$ cat src/rtl/seg_pkg.sv
// Shared glyph constants and FSM state type for the binary-to-7-segment path.
// Glyphs are active-low, bit order g..a.
package seg_pkg;

  typedef enum logic [1:0] {
    IDLE    = 2'd0,
    CONVERT = 2'd1,
    LOAD    = 2'd2
  } state_t;

  localparam logic [6:0] SEG_BLANK = 7'b1111111;
  localparam logic [6:0] SEG_DASH  = 7'b0111111;

  // Index 0 is the rightmost entry
  localparam logic [9:0][6:0] SEG_GLYPH = {
    7'b0010000,
    7'b0000000,
    7'b1111000,
    7'b0000010,
    7'b0010010,
    7'b0011001,
    7'b0110000,
    7'b0100100,
    7'b1111001,
    7'b1000000
  };

endpackage

$ cat src/rtl/seg7_digit.sv
// One BCD nibble to one active-low 7-segment glyph.
// Non-decimal codes render blank.
module seg7_digit
  import seg_pkg::*;
(
  input  logic [3:0] bcd_i,
  output logic [6:0] seg_o
);

  always_comb begin
    seg_o = SEG_BLANK;
    if (bcd_i <= 4'd9) seg_o = SEG_GLYPH[bcd_i];
  end

endmodule

$ cat src/rtl/bin_to_seg.sv
// Serial double-dabble binary-to-BCD converter driving 7-segment glyphs.
// Define BIN_TO_SEG_LZB_EN to blank leading zero digits.
module bin_to_seg
  import seg_pkg::*;
#(
  parameter int DATA_W = 8,
  parameter int DIGITS = 3
) (
  input  logic                  clk,
  input  logic                  rst,
  input  logic                  start,
  input  logic [DATA_W-1:0]     data,
  output logic                  busy,
  output logic                  done,
  output logic                  ovf,
  output logic [7*DIGITS-1:0]   segments
);

  localparam int INT_DIGITS = (DATA_W + 2) / 3;
  localparam int BCD_W      = 4 * INT_DIGITS;
  localparam int CNT_W      = $clog2(DATA_W + 1);

  state_t                state_q, state_d;
  logic [DATA_W-1:0]     bin_q, bin_d;
  logic [BCD_W-1:0]      bcd_q, bcd_d, bcd_adj;
  logic [CNT_W-1:0]      cnt_q, cnt_d;
  logic [7*DIGITS-1:0]   seg_q, seg_d, seg_new;
  logic                  ovf_q, ovf_d, ovf_new;
  logic                  done_q, done_d;
  logic [3:0]            nib   [DIGITS];
  logic [6:0]            glyph [DIGITS];
  logic                  unused_msb;

  always_ff @(posedge clk or posedge rst) begin
    if (rst) begin
      state_q <= IDLE;
      bin_q   <= '0;
      bcd_q   <= '0;
      cnt_q   <= '0;
      seg_q   <= '1;
      ovf_q   <= 1'b0;
      done_q  <= 1'b0;
    end else begin
      state_q <= state_d;
      bin_q   <= bin_d;
      bcd_q   <= bcd_d;
      cnt_q   <= cnt_d;
      seg_q   <= seg_d;
      ovf_q   <= ovf_d;
      done_q  <= done_d;
    end
  end

  always_comb begin
    state_d = state_q;
    case (state_q)
      IDLE:    if (start) state_d = CONVERT;
      CONVERT: if (cnt_q == CNT_W'(1)) state_d = LOAD;
      LOAD:    state_d = IDLE;
      default: state_d = IDLE;
    endcase
  end

  always_comb begin
    busy     = (state_q != IDLE);
    done     = done_q;
    ovf      = ovf_q;
    segments = seg_q;
  end

  always_comb begin
    bcd_adj = bcd_q;
    for (int i = 0; i < INT_DIGITS; i++) begin
      if (bcd_q[4*i +: 4] >= 4'd5)
        bcd_adj[4*i +: 4] = bcd_q[4*i +: 4] + 4'd3;
    end
  end

  // The adjusted MSB is always zero since INT_DIGITS covers 2^DATA_W-1
  assign unused_msb = bcd_adj[BCD_W-1];

  always_comb begin
    bin_d  = bin_q;
    bcd_d  = bcd_q;
    cnt_d  = cnt_q;
    seg_d  = seg_q;
    ovf_d  = ovf_q;
    done_d = 1'b0;
    case (state_q)
      IDLE: begin
        if (start) begin
          bin_d = data;
          bcd_d = '0;
          cnt_d = CNT_W'(DATA_W);
        end
      end
      CONVERT: begin
        bcd_d = {bcd_adj[BCD_W-2:0], bin_q[DATA_W-1]};
        bin_d = {bin_q[DATA_W-2:0], 1'b0};
        cnt_d = cnt_q - CNT_W'(1);
      end
      LOAD: begin
        seg_d  = seg_new;
        ovf_d  = ovf_new;
        done_d = 1'b1;
      end
      default: ;
    endcase
  end

  for (genvar g = 0; g < DIGITS; g++) begin : g_dig
    if (g < INT_DIGITS) begin : g_nib
      assign nib[g] = bcd_q[4*g +: 4];
    end else begin : g_zero
      assign nib[g] = 4'd0;
    end
    seg7_digit u_digit (
      .bcd_i (nib[g]),
      .seg_o (glyph[g])
    );
  end

  always_comb begin
    ovf_new = 1'b0;
    for (int j = DIGITS; j < INT_DIGITS; j++) begin
      if (bcd_q[4*j +: 4] != 4'd0) ovf_new = 1'b1;
    end
  end

`ifdef BIN_TO_SEG_LZB_EN
  logic [DIGITS-1:0] lead;
  logic              zero_run;

  always_comb begin
    lead     = '0;
    zero_run = 1'b1;
    for (int k = DIGITS - 1; k >= 1; k--) begin
      if (nib[k] != 4'd0) zero_run = 1'b0;
      lead[k] = zero_run;
    end
  end
`endif

  always_comb begin
    seg_new = '1;
    for (int i = 0; i < DIGITS; i++) begin
      seg_new[7*i +: 7] = glyph[i];
`ifdef BIN_TO_SEG_LZB_EN
      if (lead[i]) seg_new[7*i +: 7] = SEG_BLANK;
`endif
      if (ovf_new) seg_new[7*i +: 7] = SEG_DASH;
    end
  end

endmodule

$ cat config.mk
export PLATFORM = ihp-sg13g2
export DESIGN_NAME = bin_to_seg
export DESIGN_NICKNAME = d
export VERILOG_FILES = /design/src/rtl/seg_pkg.sv /design/src/rtl/seg7_digit.sv /design/src/rtl/bin_to_seg.sv
export SDC_FILE = /design/constraint.sdc
export NUM_CORES = 1
export LEC_CHECK = 0
export BUFFER_PORTS_ARGS = -buffer_cell sg13g2_buf_2
export CAP_MARGIN = 25
export CORE_AREA = 20 20 128 131
export DETAILED_ROUTE_END_ITERATION = 10
export DIE_AREA = 0 0 148 151
export GPL_TIMING_DRIVEN = 0
export HOLD_SLACK_MARGIN = 0.12
export PLACE_DENSITY = 0.68
export SYNTH_ARGS = -nofsm -noshare
export SYNTH_HDL_FRONTEND = slang
export SYNTH_SLANG_ARGS = --single-unit
$ cat constraint.sdc
create_clock -name clk -period 1.6 [get_ports clk]
set_input_delay 0.08 -clock clk [delete_from_list [all_inputs] [get_ports clk]]
set_output_delay 0.08 -clock clk [all_outputs]
set_load 0.01 [all_outputs]
$ cat ihp-sg13g2_excerpts/config.mk
# From ihp-sg13g2/config.mk (excerpt)
# A value set with ?= is a default, which the design's own settings replace.
export DONT_USE_CELLS += \
sg13g2_lgcp_1 \
sg13g2_sighold \
sg13g2_slgcp_1 \
sg13g2_dfrbp_2
export IO_PLACER_V ?= Metal2
export IO_PLACER_H ?= Metal3
export CORE_MARGIN ?= 17.5
export PLACE_DENSITY ?= 0.65
export MIN_ROUTING_LAYER    ?= Metal2
export MAX_ROUTING_LAYER    ?= Metal5
$ cat ihp-sg13g2_excerpts/tech.lef
# From ihp-sg13g2/lef/sg13g2_tech.lef (excerpt)
LAYER Metal1
  TYPE ROUTING ;
  DIRECTION HORIZONTAL ;
  PITCH 0.42 ;
  WIDTH 0.16 ;
END Metal1
LAYER Metal2
  TYPE ROUTING ;
  DIRECTION VERTICAL ;
  PITCH 0.48 ;
  WIDTH 0.20 ;
END Metal2
LAYER Metal3
  TYPE ROUTING ;
  DIRECTION HORIZONTAL ;
  PITCH 0.42 ;
  WIDTH 0.20 ;
END Metal3
LAYER Metal4
  TYPE ROUTING ;
  DIRECTION VERTICAL ;
  PITCH 0.48 ;
  WIDTH 0.20 ;
END Metal4
LAYER Metal5
  TYPE ROUTING ;
  DIRECTION HORIZONTAL ;
  PITCH 0.42 ;
  WIDTH 0.20 ;
END Metal5
# From ihp-sg13g2/lef/sg13g2_stdcell.lef (excerpt)
SITE CoreSite
  CLASS CORE ;
  SIZE 0.48 BY 3.78 ;
END CoreSite
$ cat ihp-sg13g2_excerpts/setRC.tcl
# From ihp-sg13g2/setRC.tcl (excerpt)
# kohm/um and pF/um, for estimates until the routed wires are extracted.
set_layer_rc -layer Metal2 -resistance 2.53519E-03 -capacitance 1.69121E-04
set_layer_rc -layer Metal3 -resistance 1.54329E-03 -capacitance 1.82832E-04
set_layer_rc -layer Metal4 -resistance 6.31424E-04 -capacitance 1.66454E-04
set_layer_rc -layer Metal5 -resistance 6.84051E-04 -capacitance 8.57431E-05
set_wire_rc -signal -resistance 2.07259E-03 -capacitance 1.73072E-04
set_wire_rc -clock -resistance 2.48603E-03 -capacitance 1.44812E-04
$ cat ihp-sg13g2_excerpts/cells.lib
/* An excerpt, not the whole library; the values are those that the flow read. Cells: for some kinds
   of gate, the type with the most instances after synthesis of run 1. It also covers part of the
   worst setup path after layout of run 1. Delay tables are given for some arcs of that path. The
   other tables are samples, cut to their first index points. Everything else is left out. */
/* ihp-sg13g2/lib/sg13g2_stdcell_typ_1p20V_25C.lib */
library (sg13g2_stdcell_typ_1p20V_25C) {
  delay_model : table_lookup;
  capacitive_load_unit (1,pf);
  leakage_power_unit : "1pW";
  time_unit : "1ns";
  voltage_unit : "1V";
  nom_temperature : 25;
  nom_voltage : 1.2;
  operating_conditions (sg13g2_stdcell_typ_1p20V_25C) {
    process : 1;
    temperature : 25;
    voltage : 1.2;
  }
  power_lut_template (POWER_7x7ds1) {
    variable_1 : input_transition_time;
    variable_2 : total_output_net_capacitance;
  }
  lu_table_template (TIMING_DELAY_7x7ds1) {
    variable_1 : input_net_transition;
    variable_2 : total_output_net_capacitance;
  }
  power_lut_template (passive_POWER_7x1ds1) {
    variable_1 : input_transition_time;
  }
  cell (sg13g2_a21oi_1) {
    area : 9.072;
    cell_leakage_power : 114.477;
    pin (Y) {
      direction : "output";
      function : "!((A1*A2)+B1)";
      timing () {
        related_pin : "A2";
        timing_sense : negative_unate;
        timing_type : combinational;
        cell_fall (TIMING_DELAY_7x7ds1) {
          index_1 ("0.0186, 0.0966, 0.174, 0.3294, 0.6408, 1.263, 2.5074");
          index_2 ("0.001, 0.0234, 0.039, 0.0648, 0.108, 0.18, 0.3");
          values ( \
            "0.0437264, 0.138243, 0.202253, 0.307777, 0.484323, 0.777835, 1.26719", \
            "0.0725252, 0.175583, 0.240124, 0.345771, 0.522307, 0.816419, 1.30523", \
            "0.0914559, 0.207923, 0.275062, 0.381905, 0.558629, 0.85247, 1.34211", \
            "0.117786, 0.261257, 0.336195, 0.449849, 0.629933, 0.924408, 1.41415", \
            "0.153592, 0.344823, 0.436272, 0.566693, 0.762833, 1.06775, 1.55973", \
            "0.200996, 0.46861, 0.587389, 0.752247, 0.983912, 1.32493, 1.84301", \
            "0.265774, 0.637842, 0.805929, 1.027, 1.32473, 1.73945, 2.33171" \
          );
        }
      }
    }
    pin (A1) {
      direction : "input";
      capacitance : 0.00301392;
    }
    pin (A2) {
      direction : "input";
      capacitance : 0.00304949;
    }
    pin (B1) {
      direction : "input";
      capacitance : 0.00287829;
    }
  }
  cell (sg13g2_buf_1) {
    area : 7.2576;
    pin (X) {
      direction : "output";
      function : "A";
      timing () {
        related_pin : "A";
        timing_sense : positive_unate;
        timing_type : combinational;
        cell_rise (TIMING_DELAY_7x7ds1) {
          index_1 ("0.0186, 0.0966, 0.174, 0.3294, 0.6408, 1.263, 2.5074");
          index_2 ("0.001, 0.0234, 0.039, 0.0648, 0.108, 0.18, 0.3");
          values ( \
            "0.0497009, 0.115315, 0.158891, 0.230819, 0.350969, 0.551218, 0.884669", \
            "0.0829743, 0.149228, 0.192875, 0.26469, 0.385024, 0.585176, 0.91895", \
            "0.103788, 0.170779, 0.214343, 0.286279, 0.406452, 0.606907, 0.940268", \
            "0.132908, 0.202704, 0.246186, 0.317797, 0.437829, 0.63809, 0.971759", \
            "0.172056, 0.249008, 0.292117, 0.363637, 0.483223, 0.683356, 1.01661", \
            "0.224761, 0.315172, 0.358203, 0.429152, 0.5489, 0.747993, 1.08054", \
            "0.295565, 0.406667, 0.45348, 0.525325, 0.64542, 0.845755, 1.1786" \
          );
        }
      }
    }
    pin (A) {
      direction : "input";
      capacitance : 0.00226339;
    }
  }
  cell (sg13g2_dfrbpq_1) {
    area : 48.9888;
    cell_leakage_power : 510.516;
    pin (Q) {
      direction : "output";
      function : "IQ";
      timing () {
        related_pin : "CLK";
        timing_sense : non_unate;
        timing_type : rising_edge;
        cell_rise (TIMING_DELAY_7x7ds1) {
          index_1 ("0.0186, 0.0966, 0.174, 0.3294, 0.6408, 1.263, 2.5074");
          index_2 ("0.001, 0.0234, 0.039, 0.0648, 0.108, 0.18, 0.3");
          values ( \
            "0.156312, 0.221556, 0.264872, 0.336742, 0.456284, 0.655461, 0.98727", \
            "0.193883, 0.259702, 0.303134, 0.374646, 0.494267, 0.693571, 1.02603", \
            "0.219552, 0.28525, 0.328671, 0.400172, 0.519756, 0.718981, 1.05283", \
            "0.258003, 0.323679, 0.367198, 0.438686, 0.558207, 0.75734, 1.0894", \
            "0.313349, 0.378983, 0.422406, 0.494019, 0.613563, 0.812697, 1.14462", \
            "0.389671, 0.455303, 0.498808, 0.570266, 0.689911, 0.889149, 1.22102", \
            "0.492522, 0.55849, 0.601935, 0.673454, 0.793027, 0.992345, 1.32417" \
          );
        }
      }
    }
    pin (CLK) {
      direction : "input";
      capacitance : 0.00276968;
      internal_power () {
        rise_power (passive_POWER_7x1ds1) {
          index_1 ("0.0186, 0.0966");
          values ( \
            "0.0110468, 0.0106605" \
          );
        }
      }
    }
    pin (D) {
      direction : "input";
      capacitance : 0.00141962;
    }
    pin (RESET_B) {
      direction : "input";
      capacitance : 0.00508666;
    }
    ff (IQ,IQN) {
      clear : "RESET_B'";
      clocked_on : "CLK";
      next_state : "D";
    }
  }
  cell (sg13g2_inv_1) {
    area : 5.4432;
    cell_leakage_power : 63.0032;
    pin (Y) {
      direction : "output";
      function : "!(A)";
    }
    pin (A) {
      direction : "input";
      capacitance : 0.00286745;
    }
  }
  cell (sg13g2_o21ai_1) {
    area : 9.072;
    cell_leakage_power : 126.64;
    pin (Y) {
      direction : "output";
      function : "!((A1+A2)*B1)";
      internal_power () {
        related_pin : "B1";
        rise_power (POWER_7x7ds1) {
          index_1 ("0.0186, 0.0966, 0.174");
          index_2 ("0.001, 0.0234");
          values ( \
            "0.00172614, 0.00224959", \
            "0.00156982, 0.00200902", \
            "0.00172095, 0.00186158" \
          );
        }
      }
    }
    pin (A1) {
      direction : "input";
      capacitance : 0.00337155;
    }
    pin (A2) {
      direction : "input";
      capacitance : 0.0033406;
    }
    pin (B1) {
      direction : "input";
      capacitance : 0.00320963;
    }
  }
}
# The excerpt's cells in the synthesized netlist of run 1
synth_cell_usage:
  columns: ["lib_cell", "count", "area_um2"]
  rows:
  - ["dfrbpq_1", 48, 2351.5]
  - ["o21ai_1", 41, 372.0]
  - ["inv_1", 40, 217.7]
  - ["a21oi_1", 29, 263.1]
  - ["buf_1", 17, 123.4]
  - ["other types (20)", 124, 1238.7]
  - ["total", 299, 4566.3]

# Slew, load and delay along the final worst setup path of run 1
# Extracted parasitics: loads include the wires, and delays are computed at the effective capacitance, not at the whole load.
layout_path_start:
  path_type: "reg-to-reg"
  launch_clk_at_ns: 0.2285
layout_path_arcs:
  columns: ["lib_cell", "arc", "edges", "input_wire_delay_ns", "input_transition_ns", "load_cap_pF", "arc_delay_ns", "out_arrival_ns"]
  rows:
  - ["dfrbpq_1", "CLK to Q", "rise to rise", 0.0000, 0.0467, 0.0333, 0.2625, 0.4910]
  - ["nand2b_1", "A_N to Y", "rise to rise", 0.0003, 0.1405, 0.0037, 0.1053, 0.5966]
  - ["buf_2", "A to X", "rise to rise", 0.0000, 0.0467, 0.0121, 0.0865, 0.6831]
  - ["buf_1", "A to X", "rise to rise", 0.0001, 0.0361, 0.0446, 0.1816, 0.8648]
  - ["buf_2", "A to X", "rise to rise", 0.0005, 0.1865, 0.0152, 0.1432, 1.0084]
  - ["buf_1", "A to X", "rise to rise", 0.0001, 0.0471, 0.0528, 0.2093, 1.2178]
  - ["a21oi_1", "A2 to Y", "rise to fall", 0.0005, 0.2193, 0.0040, 0.1159, 1.3342]
  - ["o21ai_1", "A2 to Y", "fall to rise", 0.0000, 0.0667, 0.0047, 0.1034, 1.4377]
layout_path_end:
  arrival_ns: 1.4377
  required_ns: 1.6947
  setup_slack_ns: 0.2570

==> out/results.tsv, run 1 <==
metric	value	unit
gr-max-usage-layer	Metal2	
slew_headroom	0.904	
synthMuxAreaShare	0.0238	
num_vias	2263	
period_needed	1.34	ns
synth-seq-cells	48	
grt_max_degree	9	
final_antenna_net_count	0	
yosysSeqAreaShare	0.515	
hpwl	6700	um
antenna_cells	0	
fmax	0.745	GHz
hold_end	bin_q[0]	
r2r_end	bin_q[1]	
ys_warn_count	1	
outcome	complete, no violations	
final_cell_mix	48 x dfrbpq_1, 46 x buf_1, 41 x o21ai_1, 40 x inv_1, 38 x buf_2	
clock_latency	0.23	ns
cellPowerDensity	821	mW/mm^2
cts_tree	done	
path_clk_slew	0.05	ns
critPathMaxFanout	8	
nFillCells	701	
clock-sinks	48	
grtUsagemetal3	0.0930	
dpl.cell_count	361	
finalHoldViolations	0	
hp-class	input pin to register	
r2r-start	state_q[1]	
port_buffers	33	
start_kind	register	
syn_inst	299	
slowest_delay	0.26	ns
cap_violations	0	
vias_per_cell	6.00	
leakage	400	nW
fin_skew	0.00614	ns
final_common_cell	dfrbpq_1	
synth_nets	310	
synth_compound_area_frac	0.219	
grtUsageTotal	0.0564	
start_util	0.401	
fin_cells	377	
route.final.wire_length	8890	um
postCtsSetupBuffers	0	
drv_fanout	0	
root_buffer	buf_4	
drt_first_iter_violations	134	
synth_comb_area_leader	compound AO/OA/AOI/OAI gates	
rsz0062_at_grt	false	
synth-simple-area-share	0.143	
grt_pass1_vias	2379	
antenna_found_initial	0	
first_pass_iters	4	
ys.flop_type	dfrbpq_1	
crit_type	register to register	
globalRouteOverflowTotal	0	
crit_path_cell_trace	nand2b_1 -> buf_2 -> buf_1 -> buf_2 -> buf_1 -> a21oi_1 -> o21ai_1	
die_y	151	um
vdd_drop_max	14.6	mV
area_growth	16.5	%
required	1.69	ns
rr_worst_depth	7	
dp_slack	0.280	ns
final_layout_size_suffix_gt1_frac	0.130	
final_util	0.468	
syn_area	0.00457	mm^2
multi_input_area	0.00182	mm^2
num_rows	28	
finalSetupViolCount	0	
fin_tns_setup	0	ns
grt_pass1_wl	14100	um
fp.dieW	148	um
core	0.0114	mm^2
place.gp.congestion	0.502	
tapCellCount	0	
slew_violations	0	
use_metal2	0.138	
route.detailed.drc	0	
cts_buffers	9	
layout_setup_ws	0.257	ns
crit_arrival	1.44	ns
metal4_usage	0	
synth_cell_types	25	
crit_family	buffers and inverters	
io_pins	35	
whs_path_depth	4	
post_drt_wl_per_cell	23.6	um
hold_ws	0.128	ns
tightestPinTransition	0.241	ns
nets	390	
fin_crit_sh	0.839	
cp_num_buf_inv	4	
die_area	0.0223	mm^2
r2r_slack	0.26	ns
setup.worst_path.end_class	register	
h-tree-depth	3	
yosys.area_share.xor_xnor	0.0127	
avgSynthCellArea	15.3	um^2
min_from	start	
seqCellArea	0.00235	mm^2
crit_path_top_delay_cell	dfrbpq_1	
cts_buffer_depth	2	
-- registers in the layout, summed over array words and instances (netlist names) --
signal	count
bcd_q	12
bin_q	8
cnt_q	4
segments	21
done	1
state_q	2
-- power by group --
part | switching, mW | internal, mW
clock | 0.260 | 0.207
sequential | 0.173 | 2.24
combinational | 0.848 | 0.638
total | 1.28 | 3.09
-- what timing repair did --
action	4_1_cts	5_1_grt
hold buffers	7	0
endpoints found under the hold margin	7	0
resized for setup	0	0
-- final cells by class --
| type | count | share of cell area |
|---|---|---|
| flip-flops and latches | 48 | 0.442 |
| repair buffers | 69 | 0.117 |
| inverters | 40 | 0.0409 |
| multi-input cells | 188 | 0.342 |
| plain buffers | 22 | 0.0317 |
| tie cells | 1 | 0.00136 |
| clock buffers | 9 | 0.0245 |
-- synthesized netlist by cell type (3+ instances only) --
library cell | number | area (um^2)
dfrbpq_1 | 48 | 2350
buf_2 | 5 | 45.4
a22oi_1 | 14 | 152
nand3_1 | 7 | 63.5
a21o_1 | 11 | 140
nand2b_1 | 3 | 27.2
mux2_1 | 6 | 109
or2_1 | 10 | 90.7
nor3_1 | 6 | 54.4
a21oi_1 | 29 | 263
nor2_1 | 11 | 79.8
buf_1 | 17 | 123
inv_1 | 40 | 218
and2_1 | 10 | 90.7
o21ai_1 | 41 | 372
nand2_1 | 26 | 189
a221oi_1 | 5 | 72.6
-- worst min-delay path, cell delays in order --
cell and delay (ns):
buf_2 0.07, nand3_1 0.04, a21oi_1 0.06, a21o_1 0.08
-- per-stage QoR --
| stage | area [um^2] | power (mW) |
|---|---|---|
| after floorplan | 4570 | 3.40 |
| after global placement | 4870 | 3.78 |
| after detailed placement | 5080 | 3.91 |
| after CTS | 5320 | 4.39 |
| after global routing | 5320 | 4.63 |
| final | 5320 | 4.37 |
-- cells by family (layout without fill, tap and decap cells) --
kind of cell              after synthesis  after routing
xor gates and xnor gates                4              4
AOI/OAI and AO/OA                     100            100
muxes                                   6              6
buffers and inverters                  62            140
and+or+nand+nor                        78             78
other                                   1              1
DFF                                    48             48
-- worst max-delay path by stage --
stage / from / end / slack [ns] / cells after the start
after global routing: state_q[1] / bin_q[1] / 0.14 / 7
final: state_q[1] / bin_q[1] / 0.26 / 7
after CTS: state_q[1] / bin_q[1] / 0.26 / 7
after floorplan: rst / bcd_q[0] / 0.47 / 1
after global placement: rst / segments[4] / 0.05 / 2
after detailed placement: state_q[1] / bin_q[1] / 0.28 / 7
-- routing by layer --
layer / part of all wire / vias to the layer above / wire [um]
Metal4: 0.019 / 2 / 173
Metal3: 0.47 / 33 / 4190
Metal5: 0.0025 / - / 22
Metal1: - / 1192 / -
Metal2: 0.51 / 1036 / 4510
No activity file was read; power rests on OpenSTA's default activity.
==> run 2, diff against run 1 <==
ABC_AREA = 1   (was unset)
CORE_AREA = 20 20 127 130   (was 20 20 128 131)
DIE_AREA = 0 0 147 150   (was 0 0 148 151)
clock period = 1.25 ns   (was 1.6 ns; I/O delays follow)
==> run 2 against run 1 <==
Against the previous run: worst setup slack worse by 0.15 ns; cell count fell by 4.0%; sequential power is 36% higher; register-to-register slack lost 0.15 ns; final area fell by 3.6%; via count shrank 7.7%; critical path depth is 1 higher; maximum frequency increased by 17%; worst hold slack improved by 0.055 ns; routed wire length decreased by 12%; die area down 1.3%; critical endpoint is now segments[7]; largest cell class unchanged.
==> out/results.tsv, run 2 <==
metric	value	unit	change
outcome	complete, no violations		
rr_worst_depth	8		+1
tapCellCount	0		unchanged
cts_buffers	9		unchanged
rsz0062_at_grt	false		
synth_cell_types	22		-12%
synth_nets	304		-1.9%
synth-seq-cells	48		unchanged
final_layout_size_suffix_gt1_frac	0.188		+0.0579
finalInstanceArea	0.00513	mm^2	-3.6%
final_common_cell	nand2_1		
r2r_end	segments[7]		
cap_violations	0		unchanged
slew_violations	0		unchanged
clock_latency	0.23	ns	about the same
route.detailed.drc	0		unchanged
port_buffers	33		unchanged
antenna_found_initial	0		unchanged
largest_reg_flops	21		unchanged
start_util	0.391		-0.00990
nFillCells	695		-0.86%
grt_max_degree	9		unchanged
slew_headroom	0.902		-0.00174
vias_per_cell	5.77		-3.9%
grt_pass1_wl	12500	um	-12%
crit_type	register to register		
yosysMostFrequentCell	nand2_1		
crit_family	buffers and inverters		
synth_comb_area_leader	simple AND/OR/NAND/NOR gates		
num_vias	2088		-7.7%
fin_crit_sh	0.915		+0.0753
first_pass_iters	4		unchanged
globalRouteOverflowTotal	0		unchanged
ys_top_cells_by_area	dfrbpq_1 53%, o21ai_1 10%, nand2_1 8.5%		
tightestPinTransition	0.245	ns	+0.00436 ns
die_area	0.0221	mm^2	-1.3%
r2r_slack	0.11	ns	-0.15 ns
cp_num_buf_inv	5		+1
grtUsageTotal	0.0507		-0.00565
crit_path_top_delay_cell	dfrbpq_1		
period_needed	1.14	ns	-0.200 ns
finalSetupViolCount	0		unchanged
leakage	408	nW	+2.0%
syn_inst	293		-2.0%
place_area	0.00484	mm^2	-4.6%
root_buffer	buf_4		
core	0.0113	mm^2	-0.89%
ys.flop_type	dfrbpq_1		
ys_warn_count	1		unchanged
path_clk_slew	0.04	ns	about the same
final_antenna_net_count	0		unchanged
crit_path_cell_trace	inv_4 -> nand2_2 -> inv_4 -> buf_2 -> buf_8 -> buf_1 -> nand2_1 -> o21ai_1		
power	6.03	mW	+38%
io_pins	35		unchanged
cts_buffer_depth	2		unchanged
nets	375		-3.8%
fp.dieW	147	um	-0.68%
fin_skew	0.00614	ns	+0.000000460 ns
clock-sinks	48		unchanged
r2r-start	state_q[0]		
route.final.wire_length	7840	um	-12%
num_rows	28		unchanged
worst-path-stages	8		+1
hpwl	6040	um	-9.8%
final_cell_mix	52 x nand2_1, 51 x o21ai_1, 48 x dfrbpq_1, 41 x inv_1, 38 x buf_2		
crit_arrival	1.25	ns	-0.19 ns
antenna_cells	0		unchanged
yosysSeqAreaShare	0.533		+0.0177
endpoint	segments[7]		
yosys.area_share.xor_xnor	0.0132		+0.000438
drv_fanout	0		unchanged
place.gp.congestion	0.492		-2.0%
setup.worst_path.end_class	register		
post_drt_wl_per_cell	21.7	um	-8.2%
synth-simple-area-share	0.225		+0.0818
hp-class	input pin to register		
start_kind	register		
cpMostUsedCell	inv_4		
syn_area	0.00441	mm^2	-3.3%
synth_compound_area_frac	0.132		-0.0873
area_growth	16.2	%	
synthMuxAreaShare	0		-0.0238
required	1.35	ns	-0.34 ns
synth.top_cell.area_share	0.533		+0.0177
critPathMaxFanout	8		unchanged
ys_top_cells_by_count	52 x nand2_1, 51 x o21ai_1, 48 x dfrbpq_1		
fmax	0.875	GHz	+17%
cts_tree	done		
vdd_drop_max	10.0	mV	-31%
synth_top_area_cell	dfrbpq_1		
h-tree-depth	3		unchanged
slowest_delay	0.20	ns	-0.06 ns
drt_first_iter_violations	90		-33%
avgSynthCellArea	15.1	um^2	-1.4%
finalHoldViolations	0		unchanged
die_y	150	um	-0.66%
grt_pass1_vias	2129		-11%
cellPowerDensity	1180	mW/mm^2	+43%
worstSetupStartpoint	state_q[0]		
run 2: layer usage:
layer	global-route usage	part of all wire	routed length [um]
Metal2	0.123	0.52	4040
Metal3	0.0848	0.47	3690
Metal4	0	0.013	105
Metal5	0	0	0
run 2: worst min-delay path by stage:
stage,from,to,cells after the start
final,start,bcd_q[6],5
after global routing,rst,state_q[1],3
after CTS,start,bcd_q[6],5
after detailed placement,data[0],bin_q[0],3
after global placement,data[0],bin_q[0],3
after floorplan,data[0],bin_q[0],2
run 2: layout make-up:
| type | count | area (um^2) | area share |
|---|---|---|---|
| flip-flops and latches | 48 | 2350 | 0.458 |
| inverters | 47 | 278 | 0.0541 |
| multi-input cells | 188 | 1630 | 0.318 |
| tie cells | 1 | 7.26 | 0.00141 |
| clock buffers | 9 | 131 | 0.0255 |
| repair buffers | 60 | 584 | 0.114 |
| plain buffers | 9 | 145 | 0.0283 |
run 2: where the power goes:
part           internal, mW  switching (mW)
Combinational         0.904            1.26
Sequential             3.04           0.242
Clock                 0.265           0.322
run 2: cell families (layout without fill, tap and decap cells):
logic type,after synthesis,count (layout)
compound gates,62,62
xor+xnor,4,4
buf+inv,56,125
flops,48,48
other cells,1,1
simple gates,122,122
run 2: per-stage QoR:
step / hold WS, ns / utilization / setup WS (ns) / setup TNS [ns] / std cells
finish: 0.183 / 0.455 / 0.107 / 0 / 362
global route: 0.183 / 0.455 / 0.00530 / 0 / 362
CTS: 0.177 / 0.454 / 0.00938 / 0 / 362
detailed placement: 0.246 / 0.430 / 0.0184 / 0 / 344
global placement: 0.235 / 0.418 / -0.262 / -12.10 / 326
floorplan: 0.162 / - / 0.141 / 0 / 293
run 2: tightest hold or removal path: cells and delay by family:
| kind | cells | cell delay [ns] |
|---|---|---|
| buffers and inverters | 2 | 0.14 |
| AO/OA/AOI/OAI | 2 | 0.13 |
| AND/OR/NAND/NOR | 1 | 0.05 |
run 2: repair_timing:
item	in CTS	in global routing
gates resized for setup	1	3
hold endpoints to repair	11	0
gates cloned	0	0
endpoints found under the setup margin	1	17
setup buffers	0	0
hold buffers	9	0
==> run 3, diff against run 2 <==
CELL_PAD_IN_SITES_DETAIL_PLACEMENT = 0   (was unset)
CELL_PAD_IN_SITES_GLOBAL_PLACEMENT = 1   (was unset)
CORE_AREA = 25 25 132 135   (was 20 20 127 130)
DIE_AREA = 0 0 157 160   (was 0 0 147 150)
PLACE_DENSITY = 0.7   (was 0.68)
==> run 3 against run 2 <==
Against the previous run: clock power about the same; global-route usage fell by 0.53 points; utilization is essentially flat; worst hold slack better by 0.11 ns; clock skew about the same; largest cell class unchanged.
==> out/results.tsv, run 3 (synthesis gave the netlist of run 2 again) <==
metric	value	unit	change
fp.dieW	157	um	+6.8%
area_growth	16.2	%	about the same
finalInstanceArea	0.00513	mm^2	about the same
p_seq_frac	0.542		-0.002
critPathMaxFanout	8		unchanged
grt_max_degree	9		unchanged
sw_frac_of_total	0.300		-0.00186
fin_tns_setup	0	ns	unchanged
path_clk_slew	0.05	ns	about the same
tightestPinTransition	0.251	ns	+0.00520 ns
postCtsSetupBuffers	0		unchanged
crit_type	register to register		
cellPowerDensity	1180	mW/mm^2	about the same
place.gp.congestion	0.505		+2.5%
grt_pass1_vias	2240		+5.2%
antenna_found_initial	0		unchanged
power.internal	4.22	mW	+0.20%
antenna_cells	0		unchanged
clock-sinks	48		unchanged
clock_latency	0.23	ns	about the same
dr_wl_metal4	57	um	-46%
first_pass_iters	4		unchanged
die_area	0.0251	mm^2	+14%
finalHoldViolations	0		unchanged
place_area	0.00484	mm^2	-0.15%
grtUsageTotal	0.0455		-0.00526
io_pins	35		unchanged
start_util	0.391		unchanged
power_frac_comb	0.360		about the same
setup.worst_path.end_class	register		
drt_first_iter_violations	104		+16%
hpwl	6040	um	unchanged
final_cell_mix	52 x nand2_1, 51 x o21ai_1, 48 x dfrbpq_1, 41 x inv_1, 41 x buf_2		
wl_metal2	3900	um	-3.6%
fmax	0.870	GHz	-0.50%
final_antenna_net_count	0		unchanged
vias_per_cell	5.58		-3.3%
whs_path_depth	2		-3
num_rows	28		unchanged
slew_violations	0		unchanged
wl_metal3	4020	um	+8.9%
vdd_drop_max	13.3	mV	+32%
cts_buffers	9		unchanged
finalSetupViolCount	0		unchanged
route.detailed.drc	0		unchanged
leakage	405	nW	-0.85%
die_y	160	um	+6.7%
cap_violations	0		unchanged
rsz0062_at_grt	false		
post_drt_wl_per_cell	22.2	um	+2.3%
tapCellCount	0		unchanged
largest_reg_flops	21		unchanged
cts_buffer_depth	2		unchanged
required	1.35	ns	about the same
grt_pass1_wl	12900	um	+3.1%
start_kind	register		
final_layout_size_suffix_gt1_frac	0.197		+0.00883
nFillCells	712		+2.4%
globalRouteOverflowTotal	0		unchanged
num_vias	2013		-3.6%
crit_arrival	1.25	ns	about the same
power	6.03	mW	about the same
hp-class	register to register		
cts_tree	done		
drv_fanout	0		unchanged
period_needed	1.15	ns	+0.00570 ns
rr_worst_depth	8		unchanged
p_clk_frac	0.098		about the same
route.final.wire_length	8000	um	+2.0%
port_buffers	33		unchanged
fin_crit_sh	0.919		+0.00456
fin_skew	0.00609	ns	-0.0000538 ns
core	0.0113	mm^2	unchanged
p_switching	1.81	mW	-0.69%
h-tree-depth	3		unchanged
slew_headroom	0.900		-0.00208
root_buffer	buf_4		
nets	374		-0.27%
final_common_cell	nand2_1		
outcome	complete, no violations		
-- run 3: worst paths after layout --
check,from,to,slack [ns]
max in group asynchronous,rst,bcd_q[0],0.54
worst min-delay path,segments[17],segments[17],0.30
min in group asynchronous,rst,bcd_q[7],0.39
worst max-delay path,state_q[0],segments[7],0.10
worst min register to register,segments[17],segments[17],0.30
worst max register to register,state_q[0],segments[7],0.10
-- run 3: area by class of cell --
| type | count | area, um^2 | share of cell area |
|---|---|---|---|
| Multi-Input combinational cell | 188 | 1630 | 0.318 |
| Tie cell | 1 | 7.26 | 0.00142 |
| Inverter | 47 | 278 | 0.0541 |
| Buffer | 9 | 145 | 0.0283 |
| Sequential cell | 48 | 2350 | 0.459 |
| Clock buffer | 9 | 131 | 0.0255 |
| Timing Repair Buffer | 59 | 582 | 0.114 |
-- run 3: metrics by stage --
stage | utilization | instances | setup slack [ns] | hold WS, ns
3_3_place_gp | 0.418 | 326 | -0.298 | 0.233
2_1_floorplan | - | 293 | 0.141 | 0.162
4_1_cts | 0.454 | 361 | 0.000604 | 0.299
6_report | 0.455 | 361 | 0.101 | 0.296
5_1_grt | 0.455 | 361 | 0.00113 | 0.321
3_5_place_dp | 0.429 | 343 | 0.00468 | 0.244
-- run 3: critical path: stages (launching register included) --
cell and delay [ns]:
dfrbpq_1 0.21, inv_4 0.04, nand2_2 0.16, inv_4 0.05
buf_2 0.14, buf_8 0.10, buf_1 0.17, nand2_1 0.09
o21ai_1 0.04
-- run 3: timing repair --
action | 4_1_cts | 5_1_grt
gates resized for setup | 2 | 5
endpoints found under the hold margin | 11 | 0
pin swaps | 0 | 0
endpoints found under the setup margin | 14 | 24
hold buffers | 9 | 0
-- run 3: power by group through the flow --
stage               clock (mW)  combinational [mW]  sequential, mW
floorplan                    0                1.48            3.25
global placement             0                2.09            3.30
detailed placement           0                2.16            3.30
CTS                      0.613                2.20            3.27
global route             0.660                2.49            3.31
finish                   0.589                2.17            3.27
-- run 3: layer usage --
layer / up-vias / part of all wire / track usage
Metal1: 1120 / - / -
Metal2: 872 / 0.49 / 0.100
Metal3: 19 / 0.50 / 0.0828
Metal4: 2 / 0.0071 / 0
Metal5: - / 0.0026 / 0
